`src/rtl/t_coef_sequencer.sv`:
```
// T-matrix coefficient sequencer: walks the i/j/k loops of one 8x8 product,
// reads the coefficient ROM and streams tagged beats through a 2-entry credit buffer.

module t_coef_sequencer_chk (
    input logic       clk_i,
    input logic       rst_i,
    input logic [1:0] occ,
    input logic       inflight,
    input logic       push,
    input logic       pop
);

    a_occ_range: assert property (@(posedge clk_i) disable iff (rst_i)
        occ <= 2'd2);

    a_credit_bound: assert property (@(posedge clk_i) disable iff (rst_i)
        ({1'b0, occ} + {2'b00, inflight}) <= 3'd2);

    a_no_overflow: assert property (@(posedge clk_i) disable iff (rst_i)
        !(push && !pop && (occ == 2'd2)));

endmodule

module t_coef_sequencer (
    input  logic        clk_i,
    input  logic        rst_i,
    input  logic        start_i,
    input  logic        transpose_i,
    output logic        rom_rd_o,
    output logic [5:0]  rom_addr_o,
    input  logic [31:0] rom_data_i,
    output logic [31:0] coef_o,
    output logic        coef_valid_o,
    input  logic        coef_ready_i,
    output logic [2:0]  row_o,
    output logic [2:0]  col_o,
    output logic [2:0]  k_o,
    output logic        dot_last_o,
    output logic        block_last_o,
    output logic        busy_o,
    output logic        done_o
);

    typedef enum logic [0:0] {
        ST_IDLE = 1'b0,
        ST_RUN  = 1'b1
    } state_t;

    typedef struct packed {
        logic [31:0] coef;
        logic [2:0]  row;
        logic [2:0]  col;
        logic [2:0]  k;
    } beat_t;

    state_t      state_r;
    state_t      state_nxt_s;
    logic        done_r;
    logic        transpose_r;
    logic [8:0]  iss_idx_r;      // {i, j, k} of the next read to issue
    logic        iss_done_r;
    logic        inflight_r;
    logic [8:0]  shadow_idx_r;   // tags of the read whose data arrives this cycle
    beat_t       ent0_r;
    beat_t       ent1_r;
    logic [1:0]  occ_r;

    logic        start_s;
    logic        pop_s;
    logic        push_s;
    logic        issue_s;
    logic        head_last_s;
    logic        pass_end_s;
    logic [2:0]  credit_s;
    beat_t       push_beat_s;

    // Handshake, credit and issue decode
    always_comb begin
        start_s     = (state_r == ST_IDLE) && start_i;
        pop_s       = (occ_r != 2'd0) && coef_ready_i;
        push_s      = inflight_r;
        head_last_s = (ent0_r.row == 3'd7) && (ent0_r.col == 3'd7) && (ent0_r.k == 3'd7);
        // entries the buffer will hold next cycle if nothing new is issued
        credit_s    = {1'b0, occ_r} + {2'b00, inflight_r} - {2'b00, pop_s};
        issue_s     = (state_r == ST_RUN) && !iss_done_r && (credit_s < 3'd2);
        push_beat_s = {rom_data_i, shadow_idx_r};
    end

    // Next-state logic of the pass controller
    always_comb begin
        state_nxt_s = state_r;
        pass_end_s  = 1'b0;
        case (state_r)
            ST_IDLE: begin
                if (start_i) begin
                    state_nxt_s = ST_RUN;
                end else begin
                    state_nxt_s = ST_IDLE;
                end
            end
            ST_RUN: begin
                if (pop_s && head_last_s) begin
                    state_nxt_s = ST_IDLE;
                    pass_end_s  = 1'b1;
                end else begin
                    state_nxt_s = ST_RUN;
                end
            end
            default: begin
                state_nxt_s = ST_IDLE;
                pass_end_s  = 1'b0;
            end
        endcase
    end

    // Pass controller state and completion pulse
    always_ff @(posedge clk_i) begin
        if (rst_i) begin
            state_r <= ST_IDLE;
            done_r  <= 1'b0;
        end else begin
            state_r <= state_nxt_s;
            done_r  <= pass_end_s;
        end
    end

    // Issue counters; the 9-bit index wraps to zero after the final read
    always_ff @(posedge clk_i) begin
        if (rst_i) begin
            transpose_r <= 1'b0;
            iss_idx_r   <= 9'd0;
            iss_done_r  <= 1'b0;
        end else if (start_s) begin
            transpose_r <= transpose_i;
            iss_idx_r   <= 9'd0;
            iss_done_r  <= 1'b0;
        end else if (issue_s) begin
            iss_idx_r   <= iss_idx_r + 9'd1;
            iss_done_r  <= (iss_idx_r == 9'h1FF);
        end
    end

    // In-flight flag and tag shadow matching the ROM's one-cycle latency
    always_ff @(posedge clk_i) begin
        if (rst_i) begin
            inflight_r   <= 1'b0;
            shadow_idx_r <= 9'd0;
        end else begin
            inflight_r <= issue_s;
            if (issue_s) begin
                shadow_idx_r <= iss_idx_r;
            end
        end
    end

    // Two-entry output buffer; ent0_r is always the head
    always_ff @(posedge clk_i) begin
        if (rst_i) begin
            ent0_r <= '0;
            ent1_r <= '0;
            occ_r  <= 2'd0;
        end else begin
            case ({push_s, pop_s})
                2'b10: begin
                    if (occ_r == 2'd0) begin
                        ent0_r <= push_beat_s;
                    end else begin
                        ent1_r <= push_beat_s;
                    end
                    occ_r <= occ_r + 2'd1;
                end
                2'b01: begin
                    ent0_r <= ent1_r;
                    occ_r  <= occ_r - 2'd1;
                end
                2'b11: begin
                    if (occ_r == 2'd1) begin
                        ent0_r <= push_beat_s;
                    end else begin
                        ent0_r <= ent1_r;
                        ent1_r <= push_beat_s;
                    end
                end
                default: begin
                    occ_r <= occ_r;
                end
            endcase
        end
    end

    assign rom_rd_o     = issue_s;
    assign rom_addr_o   = transpose_r ? iss_idx_r[5:0] : {iss_idx_r[8:6], iss_idx_r[2:0]};
    assign coef_valid_o = (occ_r != 2'd0);
    assign coef_o       = ent0_r.coef;
    assign row_o        = ent0_r.row;
    assign col_o        = ent0_r.col;
    assign k_o          = ent0_r.k;
    assign dot_last_o   = coef_valid_o && (ent0_r.k == 3'd7);
    assign block_last_o = coef_valid_o && head_last_s;
    assign busy_o       = (state_r == ST_RUN);
    assign done_o       = done_r;

    t_coef_sequencer_chk u_chk (
        .clk_i    (clk_i),
        .rst_i    (rst_i),
        .occ      (occ_r),
        .inflight (inflight_r),
        .push     (push_s),
        .pop      (pop_s)
    );

endmodule

```
`config.mk`:
```
export PLATFORM = ihp-sg13g2
export DESIGN_NAME = t_coef_sequencer
export DESIGN_NICKNAME = d
export VERILOG_FILES = /design/src/rtl/t_coef_sequencer.sv
export SDC_FILE = /design/constraint.sdc
export NUM_CORES = 1
export LEC_CHECK = 0
export ABC_AREA = 1
export BUFFER_PORTS_ARGS = -buffer_cell sg13g2_buf_1
export CORE_ASPECT_RATIO = 1.1
export CORE_UTILIZATION = 45
export CTS_CLUSTER_SIZE = 5
export DETAILED_ROUTE_END_ITERATION = 7
export PLACE_DENSITY = 0.73
export SYNTH_ARGS = -nofsm -noshare
export SYNTH_HDL_FRONTEND = slang
export SYNTH_SLANG_ARGS = --single-unit
```
`constraint.sdc`:
```
create_clock -name clk_i -period 2.8 [get_ports clk_i]
set_input_delay 0.56 -clock clk_i [delete_from_list [all_inputs] [get_ports clk_i]]
set_output_delay 0.56 -clock clk_i [all_outputs]
set_load 0.01 [all_outputs]
```
# After elaboration in Yosys (flattened, before gate mapping)
# Index checks and enable logic that the tools add are counted.
[totals] reg_bits=107 input_bits=37
[op_classes] n_reduce_logical=19 addsub=5 muxes=12 n_lt_le_gt_ge=1 eq_ne=11 bitwise_logic=1
[ops] cell="$mux 41" count=4
[ops] cell="$pmux 41 s3" count=1
[ops] cell="$pmux 41 s2" count=1
[ops] cell="$add 9x1->9 const B" count=1
[ops] cell="$eq 3x3->1 const B" count=3
[ops] cell="$eq 9x9->1 const B" count=1
[ops] cell="$logic_and 1x1->1" count=9
[ops] cell="$mux 6" count=1
[ops] cell="$ne 2x2->1 const B" count=3
[ops] cell="$reduce_bool 2->1" count=3
[ops] cell="$eq 2x1->1 const B" count=2
[ops] cell="$eq 2x2->1 const B" count=2
[ops] cell="$pmux 2 s2" count=1
[ops] cell="$reduce_or 2->1" count=2
[ops] cell="$add 2x1->3" count=1
[ops] cell="$lt 3x2->1 const B" count=1
[ops] cell="$mux 1" count=3
[ops] cell="$reduce_and 3->1" count=1
[ops] cell="$reduce_bool 3->1" count=1
[ops] cell="$sub 3x1->3" count=1
[ops] cell="$add 2x1->2 const B" count=1
[ops] cell="$logic_not 2->1" count=1
[ops] cell="$pmux 1 s2" count=1
[ops] cell="$reduce_and 2->1" count=1
[ops] cell="other kinds (3)" count=3

# Depth between registers and ports, before layout
# Gate-level depths: netlist of the first run.
[depth] word_depth=6 mapped_depth=10 mapped_depth_nobuf=10

# Least setup slack after synthesis of the first run
# No wires, ideal clock.
[synth_path] kind="input to output" from="input port coef_ready_i" to="output port rom_rd_o" path_stages=6 arrival_ps=927 n_path_buf=0 required_ps=2240 path_slack_ps=1313 path_cell_list="inv_1 -> nand3_1 -> nand2_2 -> nand2_2 -> nand2_2 -> inv_4"
[synth_between] elab_chain_cells=4
[synth_rtl] item="start: declaration" line_no="34" source="input logic coef_ready_i,"
[synth_rtl] item="$logic_and 1x1->1" line_no="80" source="pop_s = (occ_r != 2'd0) && coef_ready_i;"
[synth_rtl] item="$sub 3x1->3" line_no="84" source="credit_s = {1'b0, occ_r} + {2'b00, inflight_r} - {2'b00, pop_s};"
[synth_rtl] item="$lt 3x2->1" line_no="85" source="issue_s = (state_r == ST_RUN) && !iss_done_r && (credit_s < 3'd2);"
[synth_rtl] item="$logic_and 1x1->1" line_no="85"
[synth_rtl] item="end: declaration" line_no="29" source="output logic rom_rd_o,"
# Every way passes these cells.

# Final worst setup path of the first run
# Same ends and word-level chain as after synthesis.

==> results of run 1 <==
-- cell type report --
| class | count | area (um^2) |
|---|---|---|
| Tie cell | 107 | 776.6 |
| Clock buffer | 17 | 749.3 |
| Inverter | 63 | 348.4 |
| Sequential cell | 107 | 5242 |
| Multi-Input combinational cell | 347 | 3048 |
| Clock inverter | 5 | 27.22 |
| Timing Repair Buffer | 144 | 1047 |
| Fill cell | 1141 | 8787 |
-- sequential cells by signal, summed over array words and instances, names as in the netlist --
name	cells
iss_done_r	1
ent1_r	41
shadow_idx_r	9
occ_r	2
coef_o	32
row_o	3
k_o	3
col_o	3
busy_o	1
inflight_r	1
iss_idx_r	9
done_o	1
transpose_r	1
-- per-layer routing --
layer   part of all wire  wire, um
Metal2              0.56      9148
Metal3              0.42      6756
Metal4             0.019       312
Metal5                 0         0
-- worst min path at each step --
stage / start / end / slack (ns) / cells past startpoint
2_1_floorplan: iss_done_r / iss_done_r / 0.26 / 2
3_3_place_gp: ent1_r[5] / ent1_r[5] / 0.28 / 2
3_5_place_dp: ent1_r[2] / ent1_r[2] / 0.28 / 2
4_1_cts: ent1_r[2] / ent1_r[2] / 0.29 / 2
5_1_grt: ent1_r[9] / ent1_r[9] / 0.31 / 2
6_report: ent1_r[2] / ent1_r[2] / 0.29 / 2
-- worst max-delay path, delay by kind of cell --
kind / cells / cell delay [ns]
and+or+nand+nor: 4 / 0.35
buffers and inverters: 4 / 0.29
-- cells in the mapped netlist (2+ instances only) --
| cell type | count |
|---|---|
| buf_8 | 3 |
| dfrbpq_1 | 107 |
| buf_2 | 19 |
| buf_4 | 15 |
| a21oi_1 | 128 |
| nor2_2 | 5 |
| nand2_1 | 31 |
| nor2b_2 | 2 |
| nor3_1 | 6 |
| buf_1 | 7 |
| nor2b_1 | 3 |
| nand2_2 | 5 |
| inv_1 | 62 |
| nor2_1 | 52 |
| nand3_1 | 4 |
| o21ai_1 | 104 |
-- where the power goes --
group          total, uW  internal [uW]  switching, uW
Clock               1280            860            424
Sequential          2250           2210           42.1
Combinational        314            106            208
Total               3850           3180            675
-- cell families after synthesis --
family / Yosys count
AO/OA/AOI/OAI: 234
buffers and inverters: 108
other: 1
XOR/XNOR: 1
AND/OR/NAND/NOR: 112
flip-flops: 107
-- metrics by stage --
stage,setup WS (ns),util
floorplan,1.313,-
global placement,1.028,0.5224
detailed placement,0.9741,0.5224
CTS,1.026,0.5612
global route,0.9366,0.5612
finish,1.035,0.5612
==> impl_metrics.prom, run 1 <==
# TYPE chip_impl_metric gauge
chip_impl_metric{name="post-cts-setup-buffers",unit=""} 0
chip_impl_metric{name="post_synth_instance_area",unit="um^2"} 9203
chip_impl_metric{name="drt-initial-drc-count",unit=""} 222
chip_impl_metric{name="die_width",unit="um"} 171.4
chip_impl_metric{name="synthSimpleGateAreaFrac",unit=""} 0.09799
chip_impl_metric{name="syn_inst",unit=""} 563
chip_impl_metric{name="placeableCoreArea",unit="um^2"} 20030
chip_impl_metric{name="grt_start_max_net_pins",unit=""} 17
chip_impl_metric{name="report.final.slew_viol_count",unit=""} 0
chip_impl_info{name="root_buffer",value="buf_8"} 1
chip_impl_metric{name="antenna_found_initial",unit=""} 0
chip_impl_info{name="run_status",value="complete, but fails checks"} 1
chip_impl_metric{name="synth_xor_xnor_area_share",unit=""} 0.001577
chip_impl_info{name="crit_path_end_kind",value="output port"} 1
chip_impl_metric{name="final.min_clock_period",unit="ns"} 1.765
chip_impl_metric{name="gr-usage-metal3",unit=""} 0.1047
chip_impl_metric{name="fanout_violations",unit=""} 1
chip_impl_metric{name="ys_seq_area_frac",unit=""} 0.5696
chip_impl_info{name="worst_path_max_delay_cell",value="nand3_1"} 1
chip_impl_metric{name="finalClockSkew",unit="ns"} 0.006638
chip_impl_metric{name="dr.pass1.iters",unit=""} 4
chip_impl_metric{name="hold_slack",unit="ns"} 0.2868
chip_impl_metric{name="numCtsBuffers",unit=""} 17
chip_impl_metric{name="routed_wirelength",unit="um"} 16220
chip_impl_metric{name="synth-seq-cells",unit=""} 107
chip_impl_metric{name="dieArea",unit="um^2"} 31700
chip_impl_metric{name="htreeDepth",unit=""} 4
chip_impl_info{name="netlist_top_cells_area",value="dfrbpq_1 (57%), a21oi_1 (13%), o21ai_1 (10%)"} 1
chip_impl_metric{name="hpwlAfterDp",unit="um"} 13030
chip_impl_metric{name="timing.fmax",unit="MHz"} 566.5
chip_impl_metric{name="post_drt_via_cell_ratio",unit=""} 5.254
chip_impl_metric{name="die_height",unit="um"} 185.0
chip_impl_metric{name="reg2reg_depth",unit=""} 8
chip_impl_metric{name="p_leak",unit="uW"} 0.5977
chip_impl_info{name="failed_checks",value="max-fanout violations"} 1
chip_impl_metric{name="grt_use_total",unit=""} 0.07127
chip_impl_metric{name="finalPower",unit="uW"} 3851
chip_impl_metric{name="timing.critical_path.required",unit="ns"} 2.24
chip_impl_metric{name="initial_core_util",unit=""} 0.4595
chip_impl_metric{name="max-clock-path-buffers",unit=""} 2
chip_impl_info{name="timing.rr.end",value="coef_o[14]"} 1
chip_impl_metric{name="place.detailed.instances",unit=""} 768
chip_impl_metric{name="netlist-cell-type-count",unit=""} 26
chip_impl_info{name="cpMostUsedCell",value="nand2_2"} 1
chip_impl_metric{name="n_antenna_cell",unit=""} 0
chip_impl_metric{name="post_cts_resized",unit=""} 0
chip_impl_metric{name="post_synth_mux_area_share",unit=""} 0
chip_impl_metric{name="final_layout_size_suffix_gt1_frac",unit=""} 0.04177
chip_impl_metric{name="grt_overflow",unit=""} 0
chip_impl_metric{name="synth_top_area_frac",unit=""} 0.5696
chip_impl_metric{name="clk_pin_slew_worst_paths",unit="ns"} 0.03
chip_impl_info{name="cts_tree",value="built"} 1
chip_impl_metric{name="final_instance_count_excl_fillers",unit=""} 790
chip_impl_metric{name="global_route_wire_length_before_repair",unit="um"} 26190
chip_impl_metric{name="synth-compound-area-share",unit=""} 0.2317
chip_impl_info{name="r2r-start",value="occ_r[0]"} 1
chip_impl_metric{name="grt_util_metal4",unit=""} 0
chip_impl_metric{name="cts-hold-fix-buffers",unit=""} 0
chip_impl_info{name="global_route.peak_usage_layer",value="Metal2"} 1
chip_impl_metric{name="powerDensity",unit="nW/um^2"} 342.6
chip_impl_metric{name="setup_viol",unit=""} 0
chip_impl_info{name="timing.hold.worst.class",value="reg2reg"} 1
chip_impl_metric{name="synth_area_per_cell",unit="um^2"} 16.35
chip_impl_metric{name="maxCapViolCount",unit=""} 0
chip_impl_info{name="setup.worst_path.class",value="in2out"} 1
chip_impl_metric{name="path_max_fanout",unit=""} 7
chip_impl_metric{name="routed_wire_length_per_instance",unit="um"} 20.53
chip_impl_metric{name="worst_endpoint_data_arrival_time",unit="ns"} 1.21
chip_impl_info{name="synth_comb_area_leader",value="compound AO/OA/AOI/OAI gates"} 1
chip_impl_metric{name="tap_cells",unit=""} 0
chip_impl_metric{name="core.rowCount",unit=""} 39
chip_impl_metric{name="normalized_max_slew_margin",unit=""} 0.9250
chip_impl_metric{name="cts_sinks",unit=""} 107
chip_impl_info{name="synth_flop_cell",value="dfrbpq_1"} 1
chip_impl_metric{name="placement.cell_area",unit="um^2"} 10460
chip_impl_info{name="netlist.top_cell.by_area",value="dfrbpq_1"} 1
chip_impl_metric{name="timing.reg2reg.setup_slack",unit="ns"} 1.33
chip_impl_metric{name="areaGrowthSynthToFinish",unit="%"} 22.12
chip_impl_metric{name="io_pins",unit=""} 90
chip_impl_metric{name="yosys_warnings",unit=""} 1
chip_impl_metric{name="remaining_drc_errors",unit=""} 0
chip_impl_metric{name="placement.io_buffers",unit=""} 89
chip_impl_metric{name="max_stage_delay",unit="ns"} 0.12
chip_impl_metric{name="ir_worst_vdd",unit="uV"} 5121
chip_impl_metric{name="worst-slew-pin-transition",unit="ns"} 0.1879
chip_impl_metric{name="routabilityCongestion",unit=""} 0.4867
chip_impl_metric{name="timing_hold_violations_final",unit=""} 0
chip_impl_metric{name="post_layout_inst_area",unit="um^2"} 11240
chip_impl_metric{name="antenna_left",unit=""} 0
chip_impl_metric{name="number_of_nets_in_the_layout",unit=""} 824
chip_impl_metric{name="use_metal2",unit=""} 0.1891
chip_impl_info{name="timing.critical_path.from",value="coef_ready_i"} 1
chip_impl_info{name="setup_repair_after_global_routing_missed_its_margin",value="no"} 1
chip_impl_info{name="path_cells",value="buf_1, inv_1, nand3_1, nand2_2, nand2_2, nand2_2, inv_4, buf_1"} 1
chip_impl_info{name="mostFrequentLayoutCell",value="buf_1"} 1
chip_impl_info{name="crit_path_start_kind",value="primary input"} 1
chip_impl_metric{name="number_of_global_route_vias_before_repair",unit=""} 4221
chip_impl_metric{name="worst_skew_pair.late_latency",unit="ns"} 0.30
chip_impl_metric{name="detailroute.via_count",unit=""} 4151
chip_impl_metric{name="min_period_over_period",unit=""} 0.6304
chip_impl_info{name="critPathCapture",value="rom_rd_o"} 1
chip_impl_metric{name="setup-tns-final",unit="ns"} 0
chip_impl_info{name="layout.cells.most_common_list",value="buf_1 (143), a21oi_1 (128), dfrbpq_1 (107), tiehi (107), o21ai_1 (104)"} 1
Note: power is estimated with default switching activity, not from simulation.
==> run 2: changes to the inputs <==
ABC_AREA = 0   (was 1)
clock period = 1.81 ns   (was 2.8 ns; I/O delays follow)
==> impl_metrics.prom, run 2 <==
# TYPE chip_impl_metric gauge
chip_impl_metric{name="powerDensity",unit="nW/um^2"} 477.4
chip_impl_info{name="setup.worst_path.class",value="reg2out"} 1
chip_impl_info{name="mostFrequentLayoutCell",value="buf_1"} 1
chip_impl_metric{name="finalClockSkew",unit="ns"} 0.004991
chip_impl_metric{name="yosys_warnings",unit=""} 1
chip_impl_metric{name="global_route_wire_length_before_repair",unit="um"} 27370
chip_impl_info{name="failed_checks",value="max-fanout violations"} 1
chip_impl_metric{name="drt-initial-drc-count",unit=""} 241
chip_impl_metric{name="max-clock-path-buffers",unit=""} 2
chip_impl_info{name="timing.hold.worst.class",value="in2reg"} 1
chip_impl_metric{name="numCtsBuffers",unit=""} 17
chip_impl_metric{name="use_metal2",unit=""} 0.1875
chip_impl_metric{name="n_antenna_cell",unit=""} 0
chip_impl_metric{name="antenna_left",unit=""} 0
chip_impl_metric{name="antenna_found_initial",unit=""} 0
chip_impl_metric{name="number_of_nets_in_the_layout",unit=""} 819
chip_impl_metric{name="setup-tns-final",unit="ns"} 0
chip_impl_metric{name="worst_skew_pair.late_latency",unit="ns"} 0.30
chip_impl_metric{name="hpwlAfterDp",unit="um"} 13630
chip_impl_metric{name="finalPower",unit="uW"} 5748
chip_impl_metric{name="ir_worst_vdd",unit="uV"} 9159
chip_impl_metric{name="initial_core_util",unit=""} 0.4576
chip_impl_metric{name="timing_hold_violations_final",unit=""} 0
chip_impl_info{name="synth_common_cells",value="nand2_1 (109), dfrbpq_1 (107), nor2_1 (61), a21oi_1 (59), mux2_1 (44)"} 1
chip_impl_metric{name="ys_seq_area_frac",unit=""} 0.5202
chip_impl_metric{name="dieArea",unit="um^2"} 34110
chip_impl_metric{name="cts-hold-fix-buffers",unit=""} 0
chip_impl_metric{name="p_leak",unit="uW"} 0.6820
chip_impl_metric{name="preCtsSetupSlack",unit="ns"} 0.2632
chip_impl_metric{name="netlist-cell-type-count",unit=""} 35
chip_impl_info{name="netlist.top_cell.by_area",value="dfrbpq_1"} 1
chip_impl_metric{name="post_drt_via_cell_ratio",unit=""} 5.315
chip_impl_metric{name="io_pins",unit=""} 90
chip_impl_metric{name="die_height",unit="um"} 192.0
chip_impl_metric{name="place.detailed.instances",unit=""} 763
chip_impl_metric{name="clk_pin_slew_worst_paths",unit="ns"} 0.03
chip_impl_metric{name="tap_cells",unit=""} 0
chip_impl_info{name="run_status",value="complete, but fails checks"} 1
chip_impl_metric{name="setup_viol",unit=""} 0
chip_impl_metric{name="htreeDepth",unit=""} 4
chip_impl_metric{name="placement.io_buffers",unit=""} 89
chip_impl_info{name="largest-register",value="ent1_r"} 1
chip_impl_info{name="layout.cells.most_common_list",value="buf_1 (138), nand2_1 (109), dfrbpq_1 (107), tiehi (107), nor2_1 (61)"} 1
chip_impl_info{name="crit_path_start_kind",value="register"} 1
chip_impl_metric{name="worst-slew-pin-transition",unit="ns"} 0.3868
chip_impl_info{name="synthMostInstantiatedCell",value="nand2_1"} 1
chip_impl_info{name="worst_path_max_delay_cell",value="dfrbpq_1"} 1
chip_impl_metric{name="setup_ws",unit="ns"} 0.3189
chip_impl_metric{name="max_stage_delay",unit="ns"} 0.26
chip_impl_metric{name="remaining_drc_errors",unit=""} 0
chip_impl_info{name="cts_tree",value="built"} 1
chip_impl_metric{name="maxCapViolCount",unit=""} 0
chip_impl_metric{name="routed_wire_length_per_instance",unit="um"} 21.76
chip_impl_info{name="crit_path_end_kind",value="output port"} 1
chip_impl_metric{name="cts_sinks",unit=""} 107
chip_impl_metric{name="fanout_violations",unit=""} 1
chip_impl_info{name="critPathTopFamily",value="simple AND/OR/NAND/NOR gates"} 1
chip_impl_metric{name="path_max_fanout",unit=""} 8
chip_impl_metric{name="min_period_over_period",unit=""} 0.8238
chip_impl_metric{name="final_layout_size_suffix_gt1_frac",unit=""} 0.1312
chip_impl_metric{name="die_width",unit="um"} 177.7
chip_impl_metric{name="largest_reg_flops",unit=""} 41
chip_impl_metric{name="synth_area_per_cell",unit="um^2"} 17.99
chip_impl_metric{name="timing.fmax",unit="MHz"} 670.7
chip_impl_info{name="global_route.peak_usage_layer",value="Metal2"} 1
chip_impl_metric{name="normalized_max_slew_margin",unit=""} 0.8457
chip_impl_metric{name="timing.critical_path.buf_inv",unit=""} 2
chip_impl_metric{name="worst_endpoint_data_arrival_time",unit="ns"} 1.13
chip_impl_metric{name="routed_wirelength",unit="um"} 17080
chip_impl_metric{name="dr.pass1.iters",unit=""} 4
chip_impl_metric{name="syn_inst",unit=""} 560
chip_impl_metric{name="final_instance_count_excl_fillers",unit=""} 785
chip_impl_info{name="setup_repair_after_global_routing_missed_its_margin",value="no"} 1
chip_impl_metric{name="gr-usage-metal3",unit=""} 0.1020
chip_impl_metric{name="report.final.slew_viol_count",unit=""} 0
chip_impl_metric{name="post_cts_resized",unit=""} 0
chip_impl_metric{name="core.rowCount",unit=""} 41
chip_impl_metric{name="routabilityCongestion",unit=""} 0.4768
chip_impl_metric{name="synth_top_area_frac",unit=""} 0.5202
chip_impl_info{name="netlist_top_cells_area",value="dfrbpq_1 (52%), mux2_1 (7.9%), nand2_1 (7.9%)"} 1
chip_impl_metric{name="timing.critical_path.required",unit="ns"} 1.45
chip_impl_metric{name="grt_overflow",unit=""} 0
chip_impl_metric{name="post_synth_instance_area",unit="um^2"} 10080
chip_impl_info{name="synth_flop_cell",value="dfrbpq_1"} 1
chip_impl_metric{name="post-cts-setup-buffers",unit=""} 0
chip_impl_info{name="root_buffer",value="buf_8"} 1
chip_impl_info{name="path_cells",value="nor2_2, inv_4, and4_2, and2_1, buf_1"} 1
chip_impl_metric{name="areaGrowthSynthToFinish",unit="%"} 19.46
chip_impl_metric{name="final.min_clock_period",unit="ns"} 1.491
chip_impl_metric{name="grt_start_max_net_pins",unit=""} 17
chip_impl_metric{name="grt_use_total",unit=""} 0.07009
chip_impl_metric{name="number_of_global_route_vias_before_repair",unit=""} 4257
chip_impl_metric{name="synth-seq-cells",unit=""} 107
chip_impl_metric{name="placeableCoreArea",unit="um^2"} 22020
chip_impl_metric{name="grt_util_metal4",unit=""} 0
chip_impl_metric{name="detailroute.via_count",unit=""} 4172
[run 2: changes by cell type after synthesis, moves of 7 or more]
| cell | previous run | this run |
|---|---|---|
| a21oi_1 | 128 | 59 |
| buf_1 | 7 | 14 |
| buf_2 | 19 | 7 |
| inv_1 | 62 | 6 |
| mux2_1 | 0 | 44 |
| nand2_1 | 31 | 109 |
| nor2_1 | 52 | 61 |
| nor2_2 | 5 | 31 |
| nor3_2 | 1 | 40 |
| o21ai_1 | 104 | 11 |
[run 2: final timing paths]
check	start	end	slack, ns	depth (start not counted)
hold / removal	transpose_i	transpose_r	0.23	3
hold reg to reg	ent1_r[34]	ent1_r[34]	0.30	2
setup / recovery	occ_r[1]	block_last_o	0.32	5
setup reg to reg	occ_r[0]	coef_o[2]	0.40	6
[run 2: stage by stage]
| stage | util | hold slack [ns] | area, um^2 |
|---|---|---|---|
| after global routing | 0.5467 | 0.2158 | 12040 |
| after global placement | 0.5115 | 0.2841 | 11260 |
| after floorplan | - | 0.2773 | 10850 |
| final | 0.5467 | 0.2344 | 12040 |
| after detailed placement | 0.5115 | 0.2897 | 11260 |
| after CTS | 0.5467 | 0.2199 | 12040 |
[run 2: logic make-up after synthesis]
family                    synth area share
AOI/OAI and AO/OA                  0.06986
muxes                              0.07922
buffers and inverters              0.07040
and+or+nand+nor                     0.2568
other                            0.0007202
DFF                                 0.5202
xor gates and xnor gates          0.002881
[run 2: tightest hold or removal path: stages]
cell and delay, ns:
buf_1 0.05, nand2_1 0.03, a21oi_1 0.05
[run 2: layout make-up]
type                       instances  area [um^2]
fill                            1213         9981
clock buffer                      17        749.3
sequential                       107         5242
clock inverter                     5        27.22
multi-input combinational        397         4119
inverter                           8        54.43
tie                              107        776.6
timing repair buffer             144         1071
[run 2: metal layers]
| layer | part of all wire | wire (um) |
|---|---|---|
| Metal2 | 0.56 | 9639 |
| Metal3 | 0.42 | 7099 |
| Metal4 | 0.020 | 344 |
| Metal5 | 0 | 0 |
[run 2: where the power goes]
group / internal [uW] / switching (uW)
registers: 3310 / 35.0
clock network: 1330 / 679
logic: 147 / 242
total: 4790 / 955
==> run 3: changes to the inputs <==
PLACE_DENSITY = 0.75   (was 0.73)
clock period = 1.2 ns   (was 1.81 ns; I/O delays follow)
==> impl_metrics.prom, run 3 (synthesis gave the netlist of run 2 again) <==
# TYPE chip_impl_metric gauge
chip_impl_metric{name="powerDensity",unit="nW/um^2"} 684.4
chip_impl_metric{name="setup_ws",unit="ns"} -0.02154
chip_impl_info{name="layout.cells.most_common_list",value="buf_1 (137), nand2_1 (109), tiehi (107)"} 1
chip_impl_metric{name="number_of_nets_in_the_layout",unit=""} 860
chip_impl_metric{name="routed_wire_length_per_instance",unit="um"} 21.83
chip_impl_metric{name="die_height",unit="um"} 192.0
chip_impl_metric{name="dieArea",unit="um^2"} 34110
chip_impl_metric{name="num-fill-cells",unit=""} 1209
chip_impl_metric{name="normalized_max_slew_margin",unit=""} 0.9061
chip_impl_metric{name="largest_reg_flops",unit=""} 41
chip_impl_metric{name="numCtsBuffers",unit=""} 17
chip_impl_metric{name="routabilityCongestion",unit=""} 0.4832
chip_impl_info{name="mostFrequentLayoutCell",value="buf_1"} 1
chip_impl_metric{name="grt_use_total",unit=""} 0.07340
chip_impl_metric{name="initial_core_util",unit=""} 0.4576
chip_impl_metric{name="cts_sinks",unit=""} 107
chip_impl_info{name="cts_tree",value="built"} 1
chip_impl_metric{name="antenna_left",unit=""} 0
chip_impl_metric{name="wl_metal3",unit="um"} 7345
chip_impl_metric{name="drt-initial-drc-count",unit=""} 194
chip_impl_metric{name="hpwlAfterDp",unit="um"} 14140
chip_impl_metric{name="seqCellArea",unit="um^2"} 5251
chip_impl_metric{name="worstHoldPathCells",unit=""} 3
chip_impl_metric{name="place.detailed.instances",unit=""} 783
chip_impl_metric{name="report.final.slew_viol_count",unit=""} 0
chip_impl_metric{name="remaining_drc_errors",unit=""} 0
chip_impl_info{name="run_status",value="complete, but fails checks"} 1
chip_impl_metric{name="tap_cells",unit=""} 0
chip_impl_info{name="crit_path_end_kind",value="output port"} 1
chip_impl_metric{name="io_pins",unit=""} 90
chip_impl_info{name="largest-register",value="ent1_r"} 1
chip_impl_metric{name="path_max_fanout",unit=""} 4
chip_impl_metric{name="placement.io_buffers",unit=""} 89
chip_impl_metric{name="wl_metal4",unit="um"} 265
chip_impl_metric{name="number_of_global_route_vias_before_repair",unit=""} 4407
chip_impl_info{name="setup.worst_path.class",value="reg2out"} 1
chip_impl_metric{name="detailroute.via_count",unit=""} 4258
chip_impl_metric{name="antenna_found_initial",unit=""} 0
chip_impl_metric{name="final_layout_size_suffix_gt1_frac",unit=""} 0.1998
chip_impl_metric{name="htreeDepth",unit=""} 4
chip_impl_metric{name="reg2reg_depth",unit=""} 9
chip_impl_metric{name="clk_pin_slew_worst_paths",unit="ns"} 0.03
chip_impl_metric{name="timing_hold_violations_final",unit=""} 0
chip_impl_metric{name="drt-metal2-wl",unit="um"} 10420
chip_impl_metric{name="timing.fmax",unit="MHz"} 818.6
chip_impl_metric{name="grt_overflow",unit=""} 0
chip_impl_metric{name="grt_start_max_net_pins",unit=""} 17
chip_impl_metric{name="worst-slew-pin-transition",unit="ns"} 0.2354
chip_impl_metric{name="p_leak",unit="uW"} 0.6427
chip_impl_info{name="crit_path_start_kind",value="register"} 1
chip_impl_info{name="timing.hold.worst.class",value="in2reg"} 1
chip_impl_metric{name="final.min_clock_period",unit="ns"} 1.222
chip_impl_metric{name="worst_endpoint_data_arrival_time",unit="ns"} 0.98
chip_impl_metric{name="area_taken_by_multi_input_logic_gates",unit="um^2"} 4175
chip_impl_metric{name="die_width",unit="um"} 177.7
chip_impl_metric{name="timing.critical_path.required",unit="ns"} 0.96
chip_impl_metric{name="finalClockSkew",unit="ns"} 0.01126
chip_impl_metric{name="n_antenna_cell",unit=""} 0
chip_impl_metric{name="placeableCoreArea",unit="um^2"} 22020
chip_impl_metric{name="max-clock-path-buffers",unit=""} 2
chip_impl_metric{name="final_instance_count_excl_fillers",unit=""} 826
chip_impl_metric{name="min_period_over_period",unit=""} 1.018
chip_impl_metric{name="maxCapViolCount",unit=""} 0
chip_impl_metric{name="dr.pass1.iters",unit=""} 4
chip_impl_metric{name="areaGrowthSynthToFinish",unit="%"} 27.35
chip_impl_metric{name="post_drt_via_cell_ratio",unit=""} 5.155
chip_impl_info{name="failed_checks",value="max-fanout violations, negative setup slack"} 1
chip_impl_metric{name="worst_skew_pair.late_latency",unit="ns"} 0.30
chip_impl_metric{name="setup_viol",unit=""} 2
chip_impl_metric{name="core.rowCount",unit=""} 41
chip_impl_metric{name="routed_wirelength",unit="um"} 18030
chip_impl_info{name="setup_repair_after_global_routing_missed_its_margin",value="yes"} 1
chip_impl_info{name="root_buffer",value="buf_8"} 1
chip_impl_metric{name="global_route_wire_length_before_repair",unit="um"} 28500
chip_impl_metric{name="fanout_violations",unit=""} 1
chip_impl_metric{name="preCtsSetupSlack",unit="ns"} -0.06001
chip_impl_metric{name="ir_worst_vdd",unit="uV"} 7925
==> run 3: changes by cell type in the layout (fill, tap and decap cells not counted), moves of 10 or more <==
cell,before,now
buf_2,5,15
buf_4,0,12
buf_8,2,22
nor2_1,61,48
nor2_2,31,44
==> run 3: area by class of cell <==
type                       count  share of cell area
sequential                   107              0.4092
multi-input combinational    397              0.3253
timing repair buffer         185              0.1403
tie                          107             0.06051
clock buffer                  17             0.05839
inverter                       8            0.004241
clock inverter                 5            0.002121
==> run 3: worst paths after layout <==
path                    start  slack [ns]     endpoint
hold reg to reg    ent1_r[40]        0.30   ent1_r[40]
setup reg to reg     occ_r[0]        0.04       k_o[2]
setup / recovery     occ_r[0]       -0.02     rom_rd_o
hold / removal    transpose_i        0.12  transpose_r
==> run 3: critical path: stages, from the launching register on <==
cell and delay (ns):
dfrbpq_2 0.20, buf_2 0.08, nor2b_2 0.06, o21ai_1 0.07, a21o_2 0.17, inv_4 0.04, buf_8 0.07
==> run 3: timing repair <==
action / 4_1_cts / 5_1_grt
setup buffers: 12 / 9
endpoints found under the setup margin: 4 / 79
gates resized for setup: 15 / 39
pin swaps: 7 / 6
hold buffers: 0 / 0
endpoints found under the hold margin: 0 / 0
==> run 3: layer usage <==
layer | global-route usage | vias up | share of wire
Metal1 | - | 2356 | -
Metal2 | 0.1936 | 1854 | 0.58
Metal3 | 0.1086 | 48 | 0.41
Metal4 | 0.0005298 | 0 | 0.015
Metal5 | 0 | - | 0
==> run 3: through the flow <==
step / hold slack [ns] / util / total power [uW] / cell area [um^2] / TNS [ns]
final: 0.1151 / 0.5828 / 8783 / 12830 / -0.03482
after global routing: 0.09185 / 0.5828 / 9040 / 12830 / -0.6292
after CTS: 0.09580 / 0.5707 / 8805 / 12570 / -0.08116
after detailed placement: 0.2908 / 0.5294 / 5744 / 11660 / -0.5065
after global placement: 0.2803 / 0.5291 / 5724 / 11650 / 0
after floorplan: 0.2773 / - / 5529 / 10850 / 0
==> run 3: power by group <==
group          switching [uW]  total [uW]  internal [uW]
combinational             391         701            310
sequential               51.1        5050           5000
clock                    1020        3030           2010
